==> src/rtl/bit_serial_adder.sv <==
// Bit-serial adder: adds two WIDTH-bit unsigned operands plus a carry-in,
// one full-adder slice per clock. Accepts a request in IDLE, shifts through
// WIDTH RUN cycles, then holds the result in DONE until the consumer takes it.
module bit_serial_adder #(
  parameter int WIDTH = 8
) (
  input  logic             clk,
  input  logic             rst,
  input  logic             in_valid,
  output logic             in_ready,
  input  logic [WIDTH-1:0] a,
  input  logic [WIDTH-1:0] b,
  input  logic             cin,
  output logic             out_valid,
  input  logic             out_ready,
  output logic [WIDTH-1:0] sum,
  output logic             cout,
  output logic             busy
);

  // Counter must be able to hold WIDTH itself so it never wraps inside a run.
  localparam int CNT_W = $clog2(WIDTH + 1);
  localparam logic [CNT_W-1:0] LAST_CNT = CNT_W'(WIDTH - 1);

  typedef enum logic [1:0] {
    IDLE = 2'd0,
    RUN  = 2'd1,
    DONE = 2'd2
  } state_t;

  state_t           state_r, state_nxt_s;
  logic [WIDTH-1:0] a_r, a_nxt_s;
  logic [WIDTH-1:0] b_r, b_nxt_s;
  logic [WIDTH-1:0] sum_r, sum_nxt_s;
  logic             carry_r, carry_nxt_s;
  logic [CNT_W-1:0] cnt_r, cnt_nxt_s;
  logic             in_ready_r, out_valid_r, busy_r;

  // Sum bit of a single full-adder slice.
  function automatic logic fa_sum(input logic x, input logic y, input logic z);
    return x ^ y ^ z;
  endfunction

  // Carry bit of a single full-adder slice (majority of the three inputs).
  function automatic logic fa_carry(input logic x, input logic y, input logic z);
    return (x & y) | (x & z) | (y & z);
  endfunction

  // Next-state and datapath update: capture in IDLE, one slice per RUN cycle, hold in DONE.
  always_comb begin
    state_nxt_s = state_r;
    a_nxt_s     = a_r;
    b_nxt_s     = b_r;
    sum_nxt_s   = sum_r;
    carry_nxt_s = carry_r;
    cnt_nxt_s   = cnt_r;
    case (state_r)
      IDLE: begin
        if (in_valid) begin
          a_nxt_s     = a;
          b_nxt_s     = b;
          carry_nxt_s = cin;
          cnt_nxt_s   = {CNT_W{1'b0}};
          sum_nxt_s   = {WIDTH{1'b0}};
          state_nxt_s = RUN;
        end else begin
          state_nxt_s = IDLE;
        end
      end
      RUN: begin
        // Sum bits enter at the MSB and move right, so after WIDTH slices
        // bit 0 of the result sits at bit 0 of the register.
        sum_nxt_s            = sum_r >> 1'b1;
        sum_nxt_s[WIDTH-1]   = fa_sum(a_r[0], b_r[0], carry_r);
        carry_nxt_s          = fa_carry(a_r[0], b_r[0], carry_r);
        a_nxt_s              = a_r >> 1'b1;
        b_nxt_s              = b_r >> 1'b1;
        cnt_nxt_s            = cnt_r + CNT_W'(1'b1);
        if (cnt_r == LAST_CNT) begin
          state_nxt_s = DONE;
        end else begin
          state_nxt_s = RUN;
        end
      end
      DONE: begin
        if (out_ready) begin
          state_nxt_s = IDLE;
        end else begin
          state_nxt_s = DONE;
        end
      end
      default: begin
        state_nxt_s = IDLE;
      end
    endcase
  end

  // State, datapath and registered handshake/status outputs; reset wins over any handshake.
  always_ff @(posedge clk) begin
    if (rst) begin
      state_r     <= IDLE;
      a_r         <= {WIDTH{1'b0}};
      b_r         <= {WIDTH{1'b0}};
      sum_r       <= {WIDTH{1'b0}};
      carry_r     <= 1'b0;
      cnt_r       <= {CNT_W{1'b0}};
      in_ready_r  <= 1'b1;
      out_valid_r <= 1'b0;
      busy_r      <= 1'b0;
    end else begin
      state_r     <= state_nxt_s;
      a_r         <= a_nxt_s;
      b_r         <= b_nxt_s;
      sum_r       <= sum_nxt_s;
      carry_r     <= carry_nxt_s;
      cnt_r       <= cnt_nxt_s;
      in_ready_r  <= (state_nxt_s == IDLE);
      out_valid_r <= (state_nxt_s == DONE);
      busy_r      <= (state_nxt_s != IDLE);
    end
  end

  assign in_ready  = in_ready_r;
  assign out_valid = out_valid_r;
  assign busy      = busy_r;
  assign sum       = sum_r;
  assign cout      = carry_r;

endmodule
==> config.mk <==
export PLATFORM = asap7
export DESIGN_NAME = bit_serial_adder
export DESIGN_NICKNAME = d
export VERILOG_FILES = /design/src/rtl/bit_serial_adder.sv
export SDC_FILE = /design/constraint.sdc
export NUM_CORES = 1
export LEC_CHECK = 0
export BUFFER_PORTS_ARGS = -buffer_cell BUFx2_ASAP7_75t_R
export CAP_MARGIN = 10
export CORE_ASPECT_RATIO = 1.25
export CORE_UTILIZATION = 47
export CORNER = TC
export CTS_CLUSTER_SIZE = 28
export DETAILED_ROUTE_END_ITERATION = 6
export PLACE_DENSITY = 0.71
export SETUP_SLACK_MARGIN = 30.0
export SLEW_MARGIN = 20
export SYNTH_ARGS = -nofsm -noshare
export SYNTH_HDL_FRONTEND = slang
export SYNTH_SLANG_ARGS = --single-unit
==> constraint.sdc <==
# times in ps, capacitances in fF
create_clock -name clk -period 220 [get_ports clk]
set_input_delay 33 -clock clk [delete_from_list [all_inputs] [get_ports clk]]
set_output_delay 33 -clock clk [all_outputs]
set_load 1 [all_outputs]
==> flow_summary.rst, run 1 <==
.. list-table::
   :header-rows: 1

   * - Metric
     - Value
   * - Run status
     - finished, final reports clean
   * - Post-route setup TNS
     - 0 ps
   * - Post-route insts no fill
     - 276
   * - Worst-case headroom to the max-slew limit
     - 77.0%
   * - Max Freq
     - 4.96 GHz
   * - Number of placement rows
     - 28
   * - Start of the worst register-to-register path
     - state_r[0]$_SDFF_PP0_
   * - Detailed-route wire length
     - 450 um
   * - RePlAce Congestion
     - 0.520
   * - Final worst path period need
     - 202 ps
   * - Per-cell via count in the routed design
     - 6.11
   * - Width of the chip
     - 8.25 um
   * - Hold Path End
     - a_r[1]$_SDFFE_PP0P_
   * - Capturing element type of the critical path
     - register
   * - Max_cap viols
     - 0
   * - Power, Total
     - 380 uW
   * - Kind of launch point of the worst setup path
     - register
   * - Root Buffer Master
     - BUFx2_ASAP7_75t_R
   * - Diodes inserted
     - 0
   * - Initial Util
     - 48.9%
   * - Synthesized netlist cell count
     - 161
   * - Fraction of final layout cells with drive strength greater than 1
     - 50.0%
   * - Final worst-path cycle share
     - 91.7%
   * - Iteration count of the initial detailed-routing pass
     - 3
   * - Vertical die dimension
     - 9.82 um
   * - Core area
     - 46.9 sq um
   * - Clock Latency Late Sink
     - 51 ps
   * - Hold-critical path depth
     - 3
   * - Top cells by count, synth
     - DFFHQNx1_ASAP7_75t_R (33), INVx1_ASAP7_75t_R (19), OA21x2_ASAP7_75t_R (19)
   * - Count of buffers inserted at the top-level ports
     - 32
   * - Die Outline Area
     - 81.0 sq um
   * - Final routed DRC violation total
     - 0
   * - # IOs
     - 33
   * - Via count of the first global-routing pass
     - 1,619
   * - Maximum number of pins on one net before global-route repair
     - 20
   * - CTS Sinks
     - 33
   * - Detailed-routed wire length on M3
     - 233 um
   * - Worst Path Arrival
     - 243 ps
   * - Yosys warning count
     - 1
   * - Post-synth top area cell
     - DFFHQNx1_ASAP7_75t_R
   * - Iter 0 DRT Violations
     - 33
   * - Finish-stage setup viols
     - 0
   * - Power density over the cells
     - 12,700 mW/mm^2
   * - Hold Vio Cnt, Final
     - 0
   * - Data required time of the worst path
     - 261 ps
   * - Leakage power
     - 26.5 nW
   * - VDD IR max
     - 2900 uV
   * - Area of the mapped netlist
     - 23.0 sq um
   * - Number of slew-limit violations in the final report
     - 0
   * - Unrepaired setup endpoints after global routing
     - yes
   * - Inserted Clock Buffers
     - 5
   * - Endpoint of the most critical register-to-register path
     - cnt_r[1]$_SDFFE_PP0P_
   * - Clk slew on worst S/H paths
     - 32 ps
   * - TritonCTS clock tree
     - done
   * - Number of nets in the layout
     - 241
   * - Top cells by area, synth
     - DFFHQNx1_ASAP7_75t_R (42%), AOI221x1_ASAP7_75t_R (12%), OA21x2_ASAP7_75t_R (8.4%)
   * - CP max FO
     - 5
   * - Synth-to-layout area growth
     - 30.2%
   * - Number of distinct standard cells referenced by the synthesized netlist
     - 27
   * - Worst hold slack after final layout
     - 5.62 ps
   * - Number of synthesized register bits
     - 33
   * - Final standard cell area without fillers
     - 29.9 sq um
   * - Worst setup path class
     - reg2reg
   * - Synth async-reset ratio
     - 0%
   * - CTS H-tree depth
     - 2
   * - Min-delay worst type
     - in2reg
   * - Length in cells of the worst reg-to-reg path
     - 4
   * - Average detailed-routed wire length per instance
     - 1.63 um
   * - Antenna violation net count after detailed routing
     - 0
   * - Worst reg-to-reg setup slack
     - 18 ps
   * - Post-Synthesis Net Count
     - 183
   * - CTS max path bufs
     - 2
   * - Post-synthesis sequential area ratio
     - 41.9%
   * - Clock skew
     - 5.44 ps
   * - Post-route M2 wirelength
     - 165 um
   * - Syn Area/Cell
     - 0.143 sq um
   * - Length of routed M4 wiring
     - 39 um
   * - Area share of the leading cell type in the synthesized netlist
     - 41.9%
   * - Total congestion overflow after global routing
     - 0
   * - Wire length of the first global-routing pass
     - 731 um
   * - Hold Startpoint
     - a[1]
   * - Dominant synthesized flop cell
     - DFFHQNx1_ASAP7_75t_R
   * - Post-detailed-placement half-perimeter wirelength
     - 298 um
   * - Placement Cell Area
     - 26.6 sq um
   * - All-layer global routing usage
     - 7.13%
   * - Number of placed cells counting well taps
     - 245
   * - Dominant cell by count in the synthesized netlist
     - DFFHQNx1_ASAP7_75t_R
   * - Number of vias after detailed routing
     - 1,685
   * - Transition at the pin with the smallest max-transition slack
     - 73.6 ps
## report_power, final
part / internal [mW] / switching, mW
clock: 0.0509 / 0.0573
combinational: 0.0399 / 0.0360
sequential: 0.189 / 0.00705
total: 0.279 / 0.100
## kinds of logic after synthesis
| group | after synthesis | share of synthesized area (%) |
|---|---|---|
| compound gates | 54 | 31.8 |
| simple gates | 39 | 15.2 |
| buf+inv | 34 | 10.2 |
| flops | 33 | 41.9 |
| fa+ha+maj | 1 | 0.888 |
## registers in the layout (all words and copies together), names as in the netlist
signal / flops
state_r: 2
cnt_r: 4
in_ready: 1
sum: 8
a_r: 8
b_r: 8
busy: 1
cout: 1
## layout make-up
cell class | instances | area (sq um)
Clock buffer | 8 | 0.714
Fill cell | 251 | 17.0
Multi-Input combinational cell | 95 | 11.2
Timing Repair Buffer | 63 | 5.76
Tap cell | 56 | 1.63
Sequential cell | 33 | 9.64
Inverter | 21 | 0.991
## layer usage
layer | part of all wire, % | vias to the layer above | track usage [%]
M7 | 0 | - | 0
M6 | 0 | 0 | 0
M5 | 2.7 | 0 | 2.36
M4 | 8.7 | 21 | 3.14
M3 | 52 | 87 | 14.6
M2 | 37 | 898 | 14.6
M1 | - | 679 | -
## critical path, cell delays in order, from the launching register on
cell	delay, ps
DFFHQNx2_ASAP7_75t_R	73
BUFx6f_ASAP7_75t_R	26
OR4x2_ASAP7_75t_R	43
OA211x2_ASAP7_75t_R	40
NOR2x2_ASAP7_75t_R	10
## placed cells by master (no fill, tap or decap), drive strengths merged
| master | synthesis | final |
|---|---|---|
| BUF | 13 | 71 |
| DFFHQN | 33 | 33 |
| INV | 21 | 21 |
| OA21 | 19 | 19 |
| NAND2 | 15 | 15 |
| AOI221 | 14 | 14 |
| AND2 | 8 | 8 |
| AO32 | 7 | 7 |
| AND3 | 5 | 5 |
| NOR2 | 5 | 5 |
| OAI21 | 3 | 4 |
| OR3 | 4 | 4 |
| OA211 | 3 | 3 |
| AOI21 | 3 | 3 |
| AO21 | 2 | 2 |
| AOI211 | 1 | 1 |
| OR2 | 1 | 1 |
| OAI22 | 1 | 1 |
| AO33 | 1 | 1 |
| OR4 | 1 | 1 |
| FA | 1 | 1 |
## repair_timing
action,4_1_cts,5_1_grt
resized for setup,16,4
hold buffers,0,0
setup endpoints to repair,30,27
pin swaps,3,6
setup buffers,13,5
gates cloned,4,1
## per-stage QoR
step	worst slack, ps	util [%]
2_1_floorplan	7.37	-
3_3_place_gp	9.90	56.7
3_5_place_dp	5.95	56.7
4_1_cts	18.8	62.5
5_1_grt	14.7	63.7
6_report	18.3	63.7
## worst max path at each step
stage,slack (ps),from,cells past startpoint,to
finish,18,state_r[0]$_SDFF_PP0_,4,cnt_r[1]$_SDFFE_PP0P_
global placement,10,state_r[1]$_SDFF_PP0_,4,cnt_r[2]$_SDFFE_PP0P_
CTS,19,state_r[0]$_SDFF_PP0_,4,cnt_r[1]$_SDFFE_PP0P_
global route,15,state_r[0]$_SDFF_PP0_,4,cnt_r[1]$_SDFFE_PP0P_
detailed placement,6,state_r[1]$_SDFF_PP0_,4,cnt_r[2]$_SDFFE_PP0P_
floorplan,7,state_r[0]$_SDFF_PP0_,6,cnt_r[1]$_SDFFE_PP0P_
No activity file was read; power rests on OpenSTA's default activity.
==> inputs of run 2 (changes only) <==
--- a/config.mk
+++ b/config.mk
@@ -6,13 +6,14 @@
 export NUM_CORES = 1
 export LEC_CHECK = 0
 export BUFFER_PORTS_ARGS = -buffer_cell BUFx2_ASAP7_75t_R
-export CAP_MARGIN = 10
+export CAP_MARGIN = 20
 export CORE_ASPECT_RATIO = 1.25
+export CORE_MARGIN = 1
 export CORE_UTILIZATION = 47
 export CORNER = TC
 export CTS_CLUSTER_SIZE = 28
 export DETAILED_ROUTE_END_ITERATION = 6
-export PLACE_DENSITY = 0.71
+export PLACE_DENSITY = 0.73
 export SETUP_SLACK_MARGIN = 30.0
 export SLEW_MARGIN = 20
 export SYNTH_ARGS = -nofsm -noshare
==> flow_summary.rst, run 2 (synthesized netlist as in run 1, its figures left out) <==
.. list-table::
   :header-rows: 1

   * - Metric
     - Value
   * - Run status
     - finished, final reports clean
   * - List of cells traversed by the critical path
     - BUFx6f -> OA21x2 -> BUFx3 -> OA21x2 -> AOI221x1
   * - Iteration count of the initial detailed-routing pass
     - 2 (-1)
   * - Wire length of the first global-routing pass
     - 705 um (-3.6%)
   * - Antenna violation net count after detailed routing
     - 0 (unchanged)
   * - Finish-stage setup viols
     - 0 (unchanged)
   * - Hold-critical path depth
     - 3 (unchanged)
   * - Final-layout fill cell count
     - 242 (-3.6%)
   * - Number of placement rows
     - 28 (unchanged)
   * - Post-detailed-placement half-perimeter wirelength
     - 290 um (-2.5%)
   * - Most used cell along the critical path
     - OA21x2_ASAP7_75t_R
   * - CTS H-tree depth
     - 2 (unchanged)
   * - Fraction of power consumed by combinational cells
     - 19.2% (-0.8 points)
   * - Count of buffers inserted at the top-level ports
     - 32 (unchanged)
   * - Psw
     - 105 uW (+4.2%)
   * - Placement Cell Area
     - 26.7 sq um (+0.44%)
   * - Worst Path Arrival
     - 241 ps (about the same)
   * - Delay of the slowest cell on the worst path
     - 73 ps (about the same)
   * - Number of placed cells counting well taps
     - 247 (+0.82%)
   * - Number of nets in the layout
     - 238 (-1.2%)
   * - Inserted Clock Buffers
     - 5 (unchanged)
   * - Transition at the pin with the smallest max-transition slack
     - 75.5 ps (+1.89 ps)
   * - Switch share
     - 27.8% (+1.4 points)
   * - Cell type of the slowest stage on the worst timing path
     - DFFHQNx1_ASAP7_75t_R
   * - Clock skew
     - 6.61 ps (+1.18 ps)
   * - Clk slew on worst S/H paths
     - 36 ps (+4 ps)
   * - CP top delay family
     - flip-flops
   * - Unrepaired setup endpoints after global routing
     - yes
   * - First element of the critical path
     - state_r[1]$_SDFF_PP0_
   * - Final worst-path cycle share
     - 92.1% (+0.39 points)
   * - Die Outline Area
     - 81.0 sq um (unchanged)
   * - Hold Startpoint
     - b[2]
   * - Total congestion overflow after global routing
     - 0 (unchanged)
   * - VDD IR max
     - 2400 uV (-17%)
   * - Max_cap viols
     - 0 (unchanged)
   * - Worst setup path class
     - reg2reg
   * - RePlAce Congestion
     - 0.543 (+4.3%)
   * - Initial Util
     - 48.9% (unchanged)
   * - Iter 0 DRT Violations
     - 26 (-21%)
   * - Hold buffer count at CTS
     - 0 (unchanged)
   * - Worst-case headroom to the max-slew limit
     - 76.4% (-0.59 points)
   * - Power share of the clock group
     - 28.8% (+0.3 points)
   * - Fraction of final layout cells with drive strength greater than 1
     - 49.8% (-0.23 points)
   * - Buf+Inv Stages, Crit Path
     - 2 (+1)
   * - Data required time of the worst path
     - 259 ps (-2 ps)
   * - Number of slew-limit violations in the final report
     - 0 (unchanged)
   * - Average detailed-routed wire length per instance
     - 1.54 um (-5.4%)
   * - Start of the worst register-to-register path
     - state_r[1]$_SDFF_PP0_
   * - Root Buffer Master
     - BUFx2_ASAP7_75t_R
   * - Number of vias after detailed routing
     - 1,638 (-2.8%)
   * - Most common cell after layout, fill and taps aside
     - BUFx2_ASAP7_75t_R
   * - Via count of the first global-routing pass
     - 1,646 (+1.7%)
   * - Levels on crit path
     - 5 (+1)
   * - All-layer global routing usage
     - 6.82% (-0.31 points)
   * - Final standard cell area without fillers
     - 29.6 sq um (-1.2%)
   * - Per-cell via count in the routed design
     - 6.00 (-1.7%)
   * - Hold Vio Cnt, Final
     - 0 (unchanged)
   * - # IOs
     - 33 (unchanged)
   * - Kind of launch point of the worst setup path
     - register
   * - Power, Total
     - 376 uW (-0.88%)
   * - Power density over the cells
     - 12,700 mW/mm^2 (+0.34%)
   * - Worst hold slack after final layout
     - 3.02 ps (-2.60 ps)
   * - Fraction of power consumed by sequential logic
     - 52.0% (+0.5 points)
   * - Leakage power
     - 26.2 nW (-1.2%)
   * - CP max FO
     - 7 (+2)
   * - Core area
     - 46.9 sq um (unchanged)
   * - Length in cells of the worst reg-to-reg path
     - 5 (+1)
   * - Diodes inserted
     - 0 (unchanged)
   * - Clock Latency Late Sink
     - 53 ps (+2 ps)
   * - Synth-to-layout area growth
     - 28.6%
   * - Post-route insts no fill
     - 273 (-1.1%)
   * - CTS Sinks
     - 33 (unchanged)
   * - Maximum number of pins on one net before global-route repair
     - 20 (unchanged)
   * - Final routed DRC violation total
     - 0 (unchanged)
   * - Max Freq
     - 4.94 GHz (-0.42%)
   * - Power Internal
     - 272 uW (-2.7%)
   * - Min-delay worst type
     - in2reg
   * - Final worst path period need
     - 203 ps (+0.856 ps)
   * - Detailed-route wire length
     - 421 um (-6.4%)
   * - CTS max path bufs
     - 2 (unchanged)
   * - TritonCTS clock tree
     - done
   * - Width of the chip
     - 8.25 um (unchanged)
   * - Capturing element type of the critical path
     - register
   * - Vertical die dimension
     - 9.82 um (unchanged)
   * - Post-route setup TNS
     - 0 ps (unchanged)
   * - Top library cells by usage in the layout, fill and taps aside
     - BUFx2_ASAP7_75t_R (35), DFFHQNx1_ASAP7_75t_R (32), BUFx3_ASAP7_75t_R (20), OA21x2_ASAP7_75t_R (19), INVx1_ASAP7_75t_R (18)
run 2: metal layers:
metal	routed length, um	track usage, %
M2	160	14.5
M3	204	12.9
M4	36	3.14
M5	18	2.94
M6	0	0
M7	0	0
run 2: area by class of cell:
class	instances	area (sq um)	area share [%]
multi-input combinational	94	11.1	37.4
tap	56	1.63	5.53
clock inverter	2	0.146	0.493
sequential	33	9.64	32.6
inverter	21	0.991	3.35
clock buffer	6	0.569	1.92
timing repair buffer	61	5.51	18.6
run 2: worst paths after layout:
check / to / slack [ps]
worst max-delay path: a_r[1]$_SDFFE_PP0P_ / 17
worst min-delay path: b_r[2]$_SDFFE_PP0P_ / 3
worst min register to register: b_r[5]$_SDFFE_PP0P_ / 59
worst max register to register: a_r[1]$_SDFFE_PP0P_ / 17
run 2: per-stage QoR:
step | util, % | setup WS (ps)
after floorplan | - | 7.37
after global placement | 56.9 | 8.82
after detailed placement | 56.9 | 7.47
after CTS | 62.3 | 16.8
after global routing | 63.0 | 9.38
final | 63.0 | 17.4
run 2: tightest hold or removal path, cell delays in order:
cell and delay, ps:
BUFx2_ASAP7_75t_R 15, NAND2x1_ASAP7_75t_R 12, AOI221x1_ASAP7_75t_R 14
run 2: repair_timing:
action,in CTS,in global routing
setup buffers,11,3
pin swaps,2,8
gates resized for setup,17,3
gates cloned,4,0
endpoints found under the setup margin,32,35
run 2: power groups by stage:
stage          logic, mW  registers, mW  clock network (mW)
2_1_floorplan     0.0495          0.203                   0
3_3_place_gp      0.0603          0.203                   0
3_5_place_dp      0.0613          0.203                   0
4_1_cts           0.0705          0.196               0.109
5_1_grt           0.0754          0.196               0.114
6_report          0.0721          0.196               0.108
